## src/rtl/i2c_target_regs_pkg.sv

```systemverilog
// Shared types and constants for the I2C register target.
package i2c_target_regs_pkg;

    localparam int unsigned BYTE_W    = 8;
    localparam int unsigned BIT_CNT_W = 4;

    localparam logic [BIT_CNT_W-1:0] BITS_PER_BYTE = BIT_CNT_W'(8);
    localparam logic [BIT_CNT_W-1:0] LAST_BIT      = BIT_CNT_W'(7);

    localparam logic I2C_RW_READ = 1'b1;
    localparam logic I2C_ACK     = 1'b0;
    localparam logic I2C_NACK    = 1'b1;

    typedef enum logic [3:0] {
        ST_IDLE,
        ST_ADDR,
        ST_ADDR_ACK,
        ST_PTR,
        ST_PTR_ACK,
        ST_WDATA,
        ST_WDATA_ACK,
        ST_RDATA,
        ST_RDATA_ACK
    } i2c_state_t;

    // MSB-first shift of one received bit into a byte
    function automatic logic [BYTE_W-1:0] shift_in(input logic [BYTE_W-1:0] v, input logic b);
        return {v[BYTE_W-2:0], b};
    endfunction

endpackage

```

## src/rtl/i2c_line_filter.sv

```systemverilog
// Two-flop synchroniser plus glitch filter for one I2C line; emits 1-clk edge pulses
// aligned with the filtered level change.
module i2c_line_filter #(
    parameter int unsigned FILTER_LEN = 3
) (
    input  logic clk,
    input  logic reset_n,
    input  logic line_in,
    output logic level,
    output logic rise,
    output logic fall
);

    logic [1:0]            sync_q;
    logic [FILTER_LEN-2:0] hist_q;
    logic [FILTER_LEN-1:0] hist_c;
    logic                  all_high_c;
    logic                  all_low_c;

    // Current synchronised sample plus the previous FILTER_LEN-1 samples
    assign hist_c     = {hist_q, sync_q[1]};
    assign all_high_c = &hist_c;
    assign all_low_c  = ~|hist_c;

    always_ff @(posedge clk or negedge reset_n) begin
        if (!reset_n) begin
            sync_q <= '1;
            hist_q <= '1;
            level  <= 1'b1;
            rise   <= 1'b0;
            fall   <= 1'b0;
        end else begin
            sync_q <= {sync_q[0], line_in};
            hist_q <= hist_c[FILTER_LEN-2:0];
            rise   <= all_high_c & ~level;
            fall   <= all_low_c & level;
            if (all_high_c) begin
                level <= 1'b1;
            end else if (all_low_c) begin
                level <= 1'b0;
            end
        end
    end

endmodule

```

## src/rtl/i2c_target_regs.sv

```systemverilog
// I2C target bridging bus transfers to a byte-addressed synchronous register port.
// No clock stretching; SDA is only ever pulled low.
module i2c_target_regs
    import i2c_target_regs_pkg::*;
#(
    parameter logic [6:0]  DEV_ADDR   = 7'h50,
    parameter int unsigned PTR_W      = 8,
    parameter int unsigned FILTER_LEN = 3
) (
    input  logic             clk,
    input  logic             reset_n,
    input  logic             scl_in,
    input  logic             sda_in,
    output logic             sda_oe,
    output logic [PTR_W-1:0] reg_addr,
    output logic [7:0]       reg_wdata,
    output logic             reg_we,
    input  logic [7:0]       reg_rdata,
    output logic             busy
);

    logic scl, scl_rise, scl_fall;
    logic sda, sda_rise, sda_fall;

    i2c_line_filter #(.FILTER_LEN(FILTER_LEN)) u_scl_filt (
        .clk(clk), .reset_n(reset_n), .line_in(scl_in),
        .level(scl), .rise(scl_rise), .fall(scl_fall)
    );

    i2c_line_filter #(.FILTER_LEN(FILTER_LEN)) u_sda_filt (
        .clk(clk), .reset_n(reset_n), .line_in(sda_in),
        .level(sda), .rise(sda_rise), .fall(sda_fall)
    );

    i2c_state_t           state, state_d;
    logic [BIT_CNT_W-1:0] bit_cnt, bit_cnt_d;
    logic [BYTE_W-1:0]    shift_rx, shift_rx_d;
    logic [BYTE_W-1:0]    shift_tx, shift_tx_d;
    logic [PTR_W-1:0]     reg_addr_d;
    logic [7:0]           reg_wdata_d;
    logic                 reg_we_d, sda_oe_d, busy_d;

    logic                 start_c, stop_c, byte_done_c, addr_match_c;
    logic [BYTE_W-1:0]    rx_byte_c;

    assign start_c      = sda_fall & scl;
    assign stop_c       = sda_rise & scl;
    assign byte_done_c  = (bit_cnt == BITS_PER_BYTE);
    assign addr_match_c = (shift_rx[7:1] == DEV_ADDR);
    assign rx_byte_c    = shift_in(shift_rx, sda);

    always_ff @(posedge clk or negedge reset_n) begin
        if (!reset_n) begin
            state <= ST_IDLE;
        end else begin
            state <= state_d;
        end
    end

    // Bus conditions override every state; otherwise byte boundaries move on SCL edges
    always_comb begin
        state_d = state;
        if (start_c) begin
            state_d = ST_ADDR;
        end else if (stop_c) begin
            state_d = ST_IDLE;
        end else begin
            case (state)
                ST_ADDR:      if (scl_fall && byte_done_c) state_d = addr_match_c ? ST_ADDR_ACK : ST_IDLE;
                ST_ADDR_ACK:  if (scl_fall) state_d = (shift_rx[0] == I2C_RW_READ) ? ST_RDATA : ST_PTR;
                ST_PTR:       if (scl_fall && byte_done_c) state_d = ST_PTR_ACK;
                ST_PTR_ACK:   if (scl_fall) state_d = ST_WDATA;
                ST_WDATA:     if (scl_fall && byte_done_c) state_d = ST_WDATA_ACK;
                ST_WDATA_ACK: if (scl_fall) state_d = ST_WDATA;
                ST_RDATA:     if (scl_fall && byte_done_c) state_d = ST_RDATA_ACK;
                ST_RDATA_ACK: if (scl_rise) state_d = (sda == I2C_NACK) ? ST_IDLE : ST_RDATA;
                default:      state_d = state;
            endcase
        end
    end

    always_comb begin
        bit_cnt_d   = bit_cnt;
        shift_rx_d  = shift_rx;
        shift_tx_d  = shift_tx;
        reg_addr_d  = reg_addr;
        reg_wdata_d = reg_wdata;
        reg_we_d    = 1'b0;
        sda_oe_d    = sda_oe;
        busy_d      = busy;
        if (start_c || stop_c) begin
            bit_cnt_d = '0;
            sda_oe_d  = 1'b0;
            busy_d    = 1'b0;
        end else begin
            case (state)
                ST_ADDR, ST_PTR, ST_WDATA: begin
                    if (scl_rise && !byte_done_c) begin
                        shift_rx_d = rx_byte_c;
                        bit_cnt_d  = bit_cnt + BIT_CNT_W'(1);
                        if (state == ST_WDATA && bit_cnt == LAST_BIT) begin
                            reg_wdata_d = rx_byte_c;
                            reg_we_d    = 1'b1;
                        end
                    end else if (scl_fall && byte_done_c) begin
                        bit_cnt_d = '0;
                        if (state != ST_ADDR || addr_match_c) sda_oe_d = 1'b1;
                        if (state == ST_ADDR && addr_match_c) busy_d = 1'b1;
                        if (state == ST_PTR) reg_addr_d = shift_rx[PTR_W-1:0];
                    end
                end
                ST_ADDR_ACK: begin
                    // A read drives its first bit on the same fall that ends the ACK
                    if (scl_fall) begin
                        if (shift_rx[0] == I2C_RW_READ) begin
                            shift_tx_d = {reg_rdata[6:0], 1'b0};
                            sda_oe_d   = ~reg_rdata[7];
                            reg_addr_d = reg_addr + PTR_W'(1);
                        end else begin
                            sda_oe_d = 1'b0;
                        end
                    end
                end
                ST_PTR_ACK: begin
                    if (scl_fall) sda_oe_d = 1'b0;
                end
                ST_WDATA_ACK: begin
                    if (scl_fall) begin
                        sda_oe_d   = 1'b0;
                        reg_addr_d = reg_addr + PTR_W'(1);
                    end
                end
                ST_RDATA: begin
                    if (scl_rise && !byte_done_c) begin
                        bit_cnt_d = bit_cnt + BIT_CNT_W'(1);
                    end else if (scl_fall) begin
                        if (byte_done_c) begin
                            sda_oe_d  = 1'b0;
                            bit_cnt_d = '0;
                        end else begin
                            sda_oe_d   = ~shift_tx[7];
                            shift_tx_d = {shift_tx[6:0], 1'b0};
                        end
                    end
                end
                ST_RDATA_ACK: begin
                    if (scl_rise && sda == I2C_ACK) begin
                        shift_tx_d = reg_rdata;
                        reg_addr_d = reg_addr + PTR_W'(1);
                    end
                end
                default: ;
            endcase
        end
    end

    always_ff @(posedge clk or negedge reset_n) begin
        if (!reset_n) begin
            bit_cnt   <= '0;
            shift_rx  <= '0;
            shift_tx  <= '0;
            reg_addr  <= '0;
            reg_wdata <= '0;
            reg_we    <= 1'b0;
            sda_oe    <= 1'b0;
            busy      <= 1'b0;
        end else begin
            bit_cnt   <= bit_cnt_d;
            shift_rx  <= shift_rx_d;
            shift_tx  <= shift_tx_d;
            reg_addr  <= reg_addr_d;
            reg_wdata <= reg_wdata_d;
            reg_we    <= reg_we_d;
            sda_oe    <= sda_oe_d;
            busy      <= busy_d;
        end
    end

endmodule

```

## config.mk

```make
export PLATFORM = ihp-sg13g2
export DESIGN_NAME = i2c_target_regs
export DESIGN_NICKNAME = d
export VERILOG_FILES = /design/src/rtl/i2c_target_regs_pkg.sv /design/src/rtl/i2c_line_filter.sv /design/src/rtl/i2c_target_regs.sv
export SDC_FILE = /design/constraint.sdc
export NUM_CORES = 1
export LEC_CHECK = 0
export BUFFER_PORTS_ARGS = -buffer_cell sg13g2_buf_4
export CORE_AREA = 25 25 161 164
export DETAILED_ROUTE_END_ITERATION = 12
export DIE_AREA = 0 0 186 189
export PLACE_DENSITY = 0.51
export SLEW_MARGIN = 40
export SYNTH_ARGS = -nofsm -noshare
export SYNTH_HDL_FRONTEND = slang
export SYNTH_HIERARCHICAL = 1
export SYNTH_SLANG_ARGS = --single-unit
```

## constraint.sdc

```tcl
create_clock -name clk -period 1.9 [get_ports clk]
set_clock_uncertainty 0.2 [all_clocks]
set_input_delay 0.19 -clock clk [delete_from_list [all_inputs] [get_ports clk]]
set_output_delay 0.19 -clock clk [all_outputs]
set_load 0.05 [all_outputs]
```

* Word level (Yosys, flattened, before mapping)
Index checks and enable logic that the tools add are counted.
** Word-level totals
- Register bits after elaboration :: 57
- Bits of input ports :: 12
** Operators by class
- $add $sub $neg :: 2
- Equality and inequality tests :: 42
- Muxes and demuxes :: 59
- Bitwise gates (word level) :: 11
- Reduce and logical (&&, ||, !) cells :: 32
** Operator list (number)
- $mux 8 :: 13
- $mux 4 :: 15
- $pmux 8 s4 :: 1
- $pmux 4 s7 :: 1
- $ne 4x4->1 const B :: 6
- $pmux 8 s3 :: 1
- $reduce_and 8->1 :: 3
- $mux 1 :: 23
- $eq 4x3->1 const B :: 5
- $ne 2x2->1 const B :: 8
- $ne 3x3->1 const B :: 4
- $ne 4x3->1 const B :: 3
- $reduce_and 4->1 :: 3
- $ne 2x1->1 const B :: 5
- $reduce_and 3->1 :: 3
- $reduce_and 9->1 :: 1
- $reduce_bool 9->1 :: 1
- $reduce_or 3->1 :: 3
- $add 8x1->8 const B :: 1
- $eq 4x2->1 const B :: 2
- $eq 4x4->1 const B :: 2
- $ne 4x1->1 const B :: 2
- $pmux 4 s2 :: 1
- $eq 7x7->1 const B :: 1
- other kinds (17) :: 38

* Logic depth before layout (Yosys ltp)
Gate-level depths: netlist (run 1).
- Depth in word-level cells :: 7
- Gate-level depth with buffers :: 8
- Mapped depth without buffers :: 5

* Modules after synthesis
The synthesis (run 1) kept the hierarchy.
** By module, submodules not included
- i2c_target_regs :: instances 1, cells an instance 280, area an instance 4553.4 um^2
- i2c_line_filter :: instances 2, cells an instance 15, area an instance 428.2 um^2

* Worst setup path before layout (run 1)
Ideal clock, no wire load.
- Path type :: register to register
- From :: register reg_addr[0]
- To :: register reg_addr[7]
- Library setup time :: 0.126 ns
- Arrival time :: 1.050 ns
- Slack :: 0.524 ns
- Cell stages (with the launch flop) :: 6
- Buffers on the path :: 0
- Cell sequence :: dfrbpq_1 -> nand3_1 -> nor4_1 -> nand4_1 -> o21ai_1 -> a22oi_1
** Between the ends
- Cells in the longest elaborated chain, start to end :: 4
- Elaborated cells between the ends (all ways) :: 6
** Ends and longest elaborated chain
- start, declared :: RTL line i2c_target_regs.sv:15 : output logic [PTR_W-1:0] reg_addr,
- start signal, assigned :: RTL line i2c_target_regs.sv:171 : reg_addr <= reg_addr_d;
- $add 8x1->8 (*) :: RTL line i2c_target_regs.sv:118, i2c_target_regs.sv:130, i2c_target_regs.sv:149
- $mux 8 :: RTL line i2c_target_regs.sv:115 : if (shift_rx[0] == I2C_RW_READ) begin
- $mux 8 :: RTL line i2c_target_regs.sv:114 : if (scl_fall) begin
- $pmux 8 s4 (*) :: RTL line i2c_target_regs.sv:96 : case (state)
Mark *: on every way between the ends. The rest lies on a longest branch, timed or not. The select of a mux whose other input is x is not followed.
A chain may end at the register's enable or synchronous reset.

* Worst setup path in the final report (run 1)
- From :: register state[3]
- To :: register shift_tx[3]
** Between the ends
- Cells in the longest elaborated chain, start to end :: 3
- Elaborated cells between the ends (all ways) :: 12
** Ends and longest elaborated chain
- start, declared :: RTL line i2c_target_regs.sv:35 : i2c_state_t state, state_d;
- start signal, assigned :: RTL line i2c_target_regs.sv:56 : state <= state_d;
- $eq 4x3->1, or another cell as far along :: RTL line i2c_target_regs.sv:96
- $ne 2x1->1 (no line), or another cell as far along
- $reduce_and 8->1 (no line)
- end signal, assigned :: RTL line i2c_target_regs.sv:170 : shift_tx <= shift_tx_d;
- end, declared :: RTL line i2c_target_regs.sv:38 : logic [BYTE_W-1:0] shift_tx, shift_tx_d;
Several ways; a longest one is shown, not always the timed one.

==> results.sh, run 1 <==
export IMPL_status="complete, but fails checks"
export IMPL_violations="max-fanout violations"
export IMPL_pre_cts_ws_ns=0.2519
export IMPL_drv_fanout=1
export IMPL_seq_area_um2=2792
export IMPL_grt_pass1_vias=2477
export IMPL_cpPeakStageDelay_ns=0.37
export IMPL_dpl_cell_area_um2=5870
export IMPL_crit_family="buffers and inverters"
export IMPL_drtPass1Iterations=4
export IMPL_fillCellCount=1197
export IMPL_cp_data_arrival_time_ns=1.78
export IMPL_start_kind="flip-flop"
export IMPL_insertion_delay_ns=0.33
export IMPL_hold_viol=0
export IMPL_fin_crit_sh=0.9273
export IMPL_clock_sinks=57
export IMPL_max_cap_viol_count=0
export IMPL_gp_congestion=0.4921
export IMPL_synth_area_um2=5411
export IMPL_p_per_area_nw_per_um2=481.4
export IMPL_design_area_um2=6548
export IMPL_worstMarginPinSlew_ns=0.3146
export IMPL_fmax_mhz=567.6
export IMPL_start_util=0.2937
export IMPL_postRouteWirelength_mm=10.41
export IMPL_cp_data_required_time_ns=1.92
export IMPL_drt_iter0_drc=126
export IMPL_crit_type="flip-flop to flip-flop"
export IMPL_ys_warnings_count=5
export IMPL_ys_seq_area_frac=0.5162
export IMPL_grt_start_max_net_pins=17
export IMPL_ys_flop_type="dfrbpq_1"
export IMPL_cts_setup_buffers=0
export IMPL_num_antenna_cells=0
export IMPL_leakage_uw=0.7747
export IMPL_setup_slack_ns=0.1382
export IMPL_final_common_cell="dfrbpq_1"
export IMPL_utilization=0.3555
export IMPL_synth_seq_cells=57
export IMPL_path_clk_slew_ns=0.03
export IMPL_synth_nets=322
export IMPL_syn_area_per_cell_um2=17.45
export IMPL_track_usage=0.04190
export IMPL_path_buf_inv=2
export IMPL_cp_max_fo=8
export IMPL_fin_nets=400
export IMPL_finalSetupTns_ns=0
export IMPL_synth_distinct_cells=34
export IMPL_grt_overflow_total=0
export IMPL_dieArea_um2=35150
export IMPL_hp_class="flip-flop to flip-flop"
export IMPL_multi_input_area_um2=2266
export IMPL_timing_slew_headroom=0.8745
export IMPL_pin_count=31
export IMPL_area_growth_pct=21.03
export IMPL_wl_per_cell_um=26.49
export IMPL_vdd_ir_drop_max_v=0.008415
export IMPL_mostFrequentLayoutCells="dfrbpq_1, buf_4, inv_1, buf_1"
export IMPL_port_buffers=30
export IMPL_postSynthCellCount=310
export IMPL_rsz0062_at_grt="false"
export IMPL_dp_hpwl_mm=7.697
export IMPL_fin_crit_ns=1.762
export IMPL_drive_above_1_share=0.1603
export IMPL_cts_root_buf="buf_4"
export IMPL_numCtsBuffers=17
export IMPL_finalSetupViolCount=0
export IMPL_drv_slew=0
export IMPL_num_vias=2518
export IMPL_antenna_found_initial=0
export IMPL_die_y_um=189
export IMPL_cts_tree="built"
export IMPL_path_cells="buf_1, nand2b_1, nor2_2, a22oi_1, nand2_1, dlygate4sd3_1, mux2_1"
export IMPL_taps=0
export IMPL_crit_path_top_delay_cell="dlygate4sd3_1"
export IMPL_vias_per_cell=6.407
export IMPL_htree_levels=4
export IMPL_ant_nets=0
export IMPL_drc=0
export IMPL_critPathCaptureType="flip-flop"
export IMPL_coreArea_um2=18420
export IMPL_clock_path_buffers=2
export IMPL_rows=36
export IMPL_grt_pass1_wl_mm=16.34
export IMPL_die_x_um=186
[worst reg2reg max path: cells and delay by family, from the launching register on]
kind                   cells  stage delay, ns
buffers and inverters      2            0.54
flip-flops                 1            0.24
multiplexers               1            0.09
AO/OA/AOI/OAI              1            0.10
AND/OR/NAND/NOR            3            0.48
[metal layers]
metal	vias up	routed length, um	global-route usage
Metal1	1304	-	-
Metal4	0	271	0
Metal5	-	0	0
Metal2	1162	5733	0.1082
Metal3	52	4407	0.06365
[synthesized netlist by cell type (5+ instances only)]
library cell / count / area (um^2)
a22oi_1: 21 / 227.8
nand2_1: 26 / 188.7
dfrbpq_1: 57 / 2792
mux2_1: 22 / 399.2
inv_1: 22 / 119.8
nor2_1: 14 / 101.6
nand2b_1: 6 / 54.43
nor3_1: 9 / 81.65
and2_1: 5 / 45.36
buf_1: 5 / 36.29
o21ai_1: 26 / 235.9
nand3b_1: 5 / 63.50
buf_2: 7 / 63.50
nand4_1: 8 / 87.09
nand3_1: 16 / 145.2
nor2b_1: 10 / 90.72
a21oi_1: 11 / 99.79
[where the power goes]
group | internal, uW | switching (uW)
logic | 147 | 211
clock network | 644 | 365
registers | 1730 | 55.0
[repair_timing]
item                       in CTS  in global routing
resized for setup               0                  1
setup endpoints to repair       0                  3
hold buffers                   15                  0
hold endpoints to repair       16                  0
[area by class of cell]
class / instances / area share
sequential: 57 / 0.4264
clock buffer: 17 / 0.05985
timing repair buffer: 77 / 0.1402
multi-input combinational: 211 / 0.3461
inverter: 24 / 0.02161
clock inverter: 7 / 0.005819
[sequential cells by signal, summed over array words and instances, names as in the netlist]
| signal | flops |
|---|---|
| u_sda_filt/rise | 1 |
| u_sda_filt/fall | 1 |
| u_sda_filt/level | 1 |
| busy | 1 |
| u_scl_filt/hist_q | 2 |
| u_sda_filt/sync_q | 2 |
| bit_cnt | 4 |
| reg_we | 1 |
| u_scl_filt/fall | 1 |
| state | 4 |
| sda_oe | 1 |
| u_sda_filt/hist_q | 2 |
| shift_rx | 8 |
| shift_tx | 8 |
| u_scl_filt/sync_q | 2 |
| u_scl_filt/level | 1 |
| reg_addr | 8 |
| u_scl_filt/rise | 1 |
| reg_wdata | 8 |
[cell families after synthesis]
group	after synthesis	share of synthesized area
xor+xnor	3	0.008049
buf+inv	42	0.06574
flops	57	0.5162
mux	22	0.07379
simple gates	120	0.2120
compound gates	66	0.1243
[path summary, 6_finish.rpt]
| kind | from | depth (start not counted) | slack [ns] | end |
|---|---|---|---|---|
| setup / recovery | state[3]$_DFFE_PN0P_ | 7 | 0.14 | shift_tx[3]$_DFFE_PN0P_ |
| hold / removal | u_sda_filt/hist_q[0]$_DFF_PN1_ | 0 | 0.06 | u_sda_filt/hist_q[1]$_DFF_PN1_ |
| setup reg to reg | state[3]$_DFFE_PN0P_ | 7 | 0.14 | shift_tx[3]$_DFFE_PN0P_ |
| hold reg to reg | u_sda_filt/hist_q[0]$_DFF_PN1_ | 0 | 0.06 | u_sda_filt/hist_q[1]$_DFF_PN1_ |
| max in group asynchronous | reset_n | 4 | 0.72 | reg_wdata[6]$_DFFE_PN0P_ |
| min in group asynchronous | reset_n | 2 | 0.25 | u_sda_filt/rise$_DFF_PN0_ |
[metrics by stage]
step	cells	hold slack [ns]	power, uW
after floorplan	310	-0.01642	2026
after global placement	354	-0.01506	2135
after detailed placement	354	-0.01578	2140
after CTS	393	0.05868	3186
after global routing	393	0.06130	3287
final	393	0.05511	3153
No activity file was read; power rests on OpenSTA's default activity.
==> run 2: changes to the inputs <==
Settings changed: CORE_AREA 25 25 161 164 to 25 25 162 165, DIE_AREA 0 0 186 189 to 0 0 187 190, SYNTH_HIERARCHICAL 1 to default.
==> results.sh, run 2 <==
export IMPL_leakage_uw=0.7790
export IMPL_dieArea_um2=35530
export IMPL_instances_no_fill=414
export IMPL_drc=0
export IMPL_grt_pass1_wl_mm=17.45
export IMPL_setup_slack_ns=0.1157
export IMPL_cp_data_arrival_time_ns=1.80
export IMPL_ant_nets=0
export IMPL_grt_start_max_net_pins=17
export IMPL_violations="max-fanout violations"
export IMPL_pre_cts_ws_ns=0.3334
export IMPL_drive_above_1_share=0.1522
export IMPL_holdPathStages=0
export IMPL_postRouteWirelength_mm=10.79
export IMPL_hold_viol=0
export IMPL_p_per_area_nw_per_um2=470.5
export IMPL_fillCellCount=1198
export IMPL_cp_data_required_time_ns=1.91
export IMPL_placed_cells=373
export IMPL_synth_nets=345
export IMPL_start_kind="flip-flop"
export IMPL_synth_area_um2=5543
export IMPL_postSynthCellCount=333
export IMPL_fmax_mhz=560.4
export IMPL_clock_path_buffers=2
export IMPL_num_vias=2654
export IMPL_final_common_cell="dfrbpq_1"
export IMPL_ys_flop_type="dfrbpq_1"
export IMPL_wl_metal4_um=329
export IMPL_port_buffers=30
export IMPL_num_antenna_cells=0
export IMPL_area_growth_pct=20.13
export IMPL_grt_overflow_total=0
export IMPL_yosysMostFrequentCell="dfrbpq_1"
export IMPL_yosysTopAreaCell="dfrbpq_1"
export IMPL_mostFrequentLayoutCells="dfrbpq_1, o21ai_1, inv_1, buf_4, nand2_1"
export IMPL_hp_class="flip-flop to flip-flop"
export IMPL_ff2ff_setup_slack_ns=0.12
export IMPL_worstMarginPinSlew_ns=0.3477
export IMPL_pin_count=31
export IMPL_coreArea_um2=18550
export IMPL_topRoutingLayerUsed="Metal4"
export IMPL_dp_hpwl_mm=7.987
export IMPL_yosysTopAreaCellShare=0.5038
export IMPL_fin_nets=421
export IMPL_drtPass1Iterations=4
export IMPL_finalSetupTns_ns=0
export IMPL_drv_slew=0
export IMPL_ys_seq_area_frac=0.5038
export IMPL_wl_per_cell_um=26.07
export IMPL_timing_slew_headroom=0.8613
export IMPL_multi_input_area_um2=2313
export IMPL_path_clk_slew_ns=0.03
export IMPL_die_x_um=187
export IMPL_numCtsBuffers=17
export IMPL_cts_setup_buffers=0
export IMPL_crit_type="flip-flop to flip-flop"
export IMPL_vias_per_cell=6.411
export IMPL_rows=36
export IMPL_cts_root_buf="buf_4"
export IMPL_fin_crit_sh=0.9391
export IMPL_insertion_delay_ns=0.33
export IMPL_status="complete, but fails checks"
export IMPL_clock_sinks=57
export IMPL_route_layer_metal2_wl_mm=5.786
export IMPL_die_y_um=190
export IMPL_rsz0062_at_grt="false"
export IMPL_reg2regPathDepth=8
export IMPL_synth_seq_cells=57
export IMPL_start_util=0.2988
export IMPL_antenna_found_initial=0
export IMPL_synth_distinct_cells=36
export IMPL_gp_congestion=0.4502
export IMPL_grt_pass1_vias=2718
export IMPL_seq_area_um2=2792
export IMPL_critPathCaptureType="flip-flop"
export IMPL_fin_crit_ns=1.784
export IMPL_finalSetupViolCount=0
export IMPL_max_cap_viol_count=0
export IMPL_drv_fanout=1
export IMPL_wl_metal3_mm=4.675
export IMPL_drt_iter0_drc=230
export IMPL_synth_area_top_cells="dfrbpq_1, o21ai_1, mux2_1"
export IMPL_cts_tree="built"
export IMPL_track_usage=0.04349
export IMPL_cp_max_fo=8
export IMPL_ys_top_cells_by_count="dfrbpq_1, o21ai_1, inv_1, nand2_1, a22oi_1"
export IMPL_syn_area_per_cell_um2=16.65
export IMPL_ys_warnings_count=1
export IMPL_vdd_ir_drop_max_v=0.005805
export IMPL_taps=0
export IMPL_htree_levels=4
==> run 2: changes by cell type after synthesis, moves of 4 or more <==
cell,before,now
inv_1,22,32
a21oi_1,11,15
nor2b_1,10,2
o21ai_1,26,45
mux2_1,22,14
==> run 2: per-stage QoR <==
stage,utilization,area [um^2],hold WS [ns],total power [uW]
detailed placement,0.3207,5949,-0.01578,2108
floorplan,-,5543,-0.01642,2019
global placement,0.3207,5949,-0.01362,2108
global route,0.3590,6659,0.04736,3274
finish,0.3590,6659,0.03147,3133
CTS,0.3589,6657,0.03678,3162
==> run 2: worst paths after layout <==
kind,from,end
worst max-delay path,state[3]$_DFFE_PN0P_,shift_tx[6]$_DFFE_PN0P_
worst max register to register,state[3]$_DFFE_PN0P_,shift_tx[6]$_DFFE_PN0P_
max in group asynchronous,reset_n,reg_addr[7]$_DFFE_PN0P_
worst min register to register,u_sda_filt.sync_q[1]$_DFF_PN1_,u_sda_filt.hist_q[0]$_DFF_PN1_
min in group asynchronous,reset_n,state[3]$_DFFE_PN0P_
worst min-delay path,u_sda_filt.sync_q[1]$_DFF_PN1_,u_sda_filt.hist_q[0]$_DFF_PN1_
==> run 2: critical path: stages (launching register included) <==
cell           delay (ns)
dfrbpq_1             0.22
buf_2                0.14
nor2b_2              0.12
and3_2               0.21
buf_1                0.17
a22oi_1              0.09
o21ai_1              0.05
dlygate4sd3_1        0.39
mux2_1               0.09
==> run 2: cell type report <==
| cell class | count | area share |
|---|---|---|
| sequential | 57 | 0.4193 |
| timing repair buffer | 77 | 0.1414 |
| clock inverter | 7 | 0.005722 |
| inverter | 33 | 0.02725 |
| multi-input combinational | 223 | 0.3474 |
| clock buffer | 17 | 0.05886 |
==> run 2: timing repair <==
action | 4_1_cts | 5_1_grt
hold buffers | 17 | 0
gates resized for setup | 0 | 1
endpoints found under the setup margin | 0 | 4
hold endpoints to repair | 19 | 0
==> run 2: kinds of logic (layout without fill, tap and decap cells) <==
kind of cell	count (synthesis)	after routing	share of synthesized area
muxes	14	14	0.04583
AOI/OAI and AO/OA	88	88	0.1577
DFF	57	57	0.5038
xor gates and xnor gates	2	2	0.005238
buffers and inverters	53	134	0.07890
and+or+nand+nor	119	119	0.2085
==> run 2: power by group <==
| group | total [uW] | internal (uW) | switching (uW) |
|---|---|---|---|
| combinational | 360 | 139 | 221 |
| sequential | 1760 | 1700 | 54.6 |
| clock | 1010 | 644 | 370 |
==> run 2: per-layer routing <==
metal,global-route usage,vias up
Metal5,0,-
Metal4,0,0
Metal3,0.06934,64
Metal2,0.1084,1207
Metal1,-,1383
==> run 3: changes to the inputs <==
Settings changed: REMOVE_ABC_BUFFERS from default to 1.
==> results.sh, run 3 (synthesis gave the netlist of run 2 again) <==
export IMPL_status="complete, but fails checks"
export IMPL_violations="max-fanout violations"
export IMPL_final_common_cell="dfrbpq_1"
export IMPL_critPathCaptureType="flip-flop"
export IMPL_finalSetupTns_ns=0
export IMPL_vias_per_cell=6.444
export IMPL_cts_resized=0
export IMPL_cts_root_buf="buf_4"
export IMPL_grt_pass1_wl_mm=17.58
export IMPL_instances_no_fill=412
export IMPL_mostFrequentLayoutCells="dfrbpq_1, o21ai_1, inv_1, buf_4, buf_1"
export IMPL_timing_slew_headroom=0.8665
export IMPL_area_growth_pct=19.15
export IMPL_fillCellCount=1185
export IMPL_postRouteWirelength_mm=10.67
export IMPL_htree_levels=4
export IMPL_pin_count=31
export IMPL_reg2reg_from="state[0]$_DFFE_PN0P_"
export IMPL_clockPowerShare=0.325
export IMPL_port_buffers=30
export IMPL_antenna_found_initial=0
export IMPL_netSwitchingPower_uw=630.8
export IMPL_drv_fanout=1
export IMPL_fin_total_pwr_uw=3110
export IMPL_hold_end="u_scl_filt.hist_q[0]$_DFF_PN1_"
export IMPL_finalSetupViolCount=0
export IMPL_wl_per_cell_um=25.90
export IMPL_fin_nets=419
export IMPL_placed_cells=375
export IMPL_dp_hpwl_mm=7.968
export IMPL_r2r_end="shift_tx[5]$_DFFE_PN0P_"
export IMPL_grt_pass1_vias=2749
export IMPL_start_util=0.2988
export IMPL_drv_slew=0
export IMPL_ant_nets=0
export IMPL_vdd_ir_drop_max_v=0.003323
export IMPL_crit_type="flip-flop to flip-flop"
export IMPL_track_usage=0.04316
export IMPL_dieArea_um2=35530
export IMPL_grt_start_max_net_pins=17
export IMPL_fin_crit_sh=0.8454
export IMPL_taps=0
export IMPL_cts_tree="built"
export IMPL_cp_max_fo=8
export IMPL_holdPathStages=0
export IMPL_cp_data_required_time_ns=1.91
export IMPL_fmax_mhz=622.6
export IMPL_start_kind="flip-flop"
export IMPL_max_cap_viol_count=0
export IMPL_hold_path_startpoint="u_scl_filt.sync_q[1]$_DFF_PN1_"
export IMPL_num_antenna_cells=0
export IMPL_reg2regPathDepth=6
export IMPL_die_y_um=190
export IMPL_die_x_um=187
export IMPL_clock_sinks=57
export IMPL_startpoint="state[0]$_DFFE_PN0P_"
export IMPL_internal_power_uw=2479
export IMPL_clock_path_buffers=2
export IMPL_coreArea_um2=18550
export IMPL_hp_class="flip-flop to flip-flop"
export IMPL_grt_overflow_total=0
export IMPL_ff2ff_setup_slack_ns=0.29
export IMPL_hold_viol=0
export IMPL_path_clk_slew_ns=0.03
export IMPL_drt_iter0_drc=118
export IMPL_swShare=0.2028
export IMPL_insertion_delay_ns=0.33
export IMPL_worstMarginPinSlew_ns=0.3348
export IMPL_fin_crit_ns=1.606
export IMPL_gp_congestion=0.4571
export IMPL_leakage_uw=0.7849
export IMPL_rows=36
export IMPL_cp_data_arrival_time_ns=1.62
export IMPL_seqPwrFrac=0.564
export IMPL_rsz0062_at_grt="false"
export IMPL_p_per_area_nw_per_um2=470.9
export IMPL_num_vias=2655
export IMPL_drtPass1Iterations=4
export IMPL_numCtsBuffers=17
export IMPL_drive_above_1_share=0.1408
export IMPL_drc=0
export IMPL_pwr_share_comb=0.111
## run 3: worst max path at each step
stage / cells after the start / end / slack [ns]
floorplan: 5 / shift_tx[1]$_DFFE_PN0P_ / 0.29
global placement: 6 / shift_rx[2]$_DFFE_PN0P_ / 0.30
detailed placement: 6 / shift_tx[6]$_DFFE_PN0P_ / 0.29
CTS: 6 / shift_tx[5]$_DFFE_PN0P_ / 0.29
global route: 6 / shift_rx[3]$_DFFE_PN0P_ / 0.17
finish: 6 / shift_tx[5]$_DFFE_PN0P_ / 0.29
## run 3: through the flow
stage	area, um^2	hold WS [ns]	setup WS (ns)	util
after floorplan	5287	-0.01642	0.2940	-
after global placement	5962	-0.01396	0.3045	0.3214
after detailed placement	5962	-0.01578	0.2930	0.3214
after CTS	6604	0.03853	0.2942	0.3560
after global routing	6604	0.04608	0.1699	0.3560
final	6604	0.03332	0.2937	0.3560
## run 3: repair_timing
item	CTS	global route
setup buffers	0	0
hold buffers	13	0
endpoints found under the hold margin	14	0
## run 3: final cells by class
class | instances | area, um^2 | area share
Multi-Input combinational cell | 223 | 2313 | 0.3503
Timing Repair Buffer | 75 | 887.2 | 0.1343
Clock inverter | 7 | 38.10 | 0.005769
Sequential cell | 57 | 2792 | 0.4228
Inverter | 33 | 181.4 | 0.02747
Clock buffer | 17 | 391.9 | 0.05934
## run 3: routing by layer
metal | global-route usage | vias up | wire length [um]
Metal5 | 0 | - | 0
Metal4 | 0 | 0 | 378
Metal3 | 0.06705 | 61 | 4659
Metal2 | 0.1097 | 1215 | 5631
Metal1 | - | 1379 | -
## run 3: power groups by stage
| stage | logic, uW | registers (uW) | clock network, uW |
|---|---|---|---|
| after floorplan | 178 | 1790 | 0 |
| after global placement | 335 | 1770 | 0 |
| after detailed placement | 329 | 1770 | 0 |
| after CTS | 348 | 1760 | 1040 |
| after global routing | 392 | 1760 | 1090 |
| final | 346 | 1750 | 1010 |
## run 3: worst max-delay path: stages, from the launching register on
cell      delay (ns)
dfrbpq_1        0.24
buf_1           0.19
nor2b_2         0.20
and3_2          0.21
o21ai_1         0.08
and3_1          0.21
mux2_1          0.17
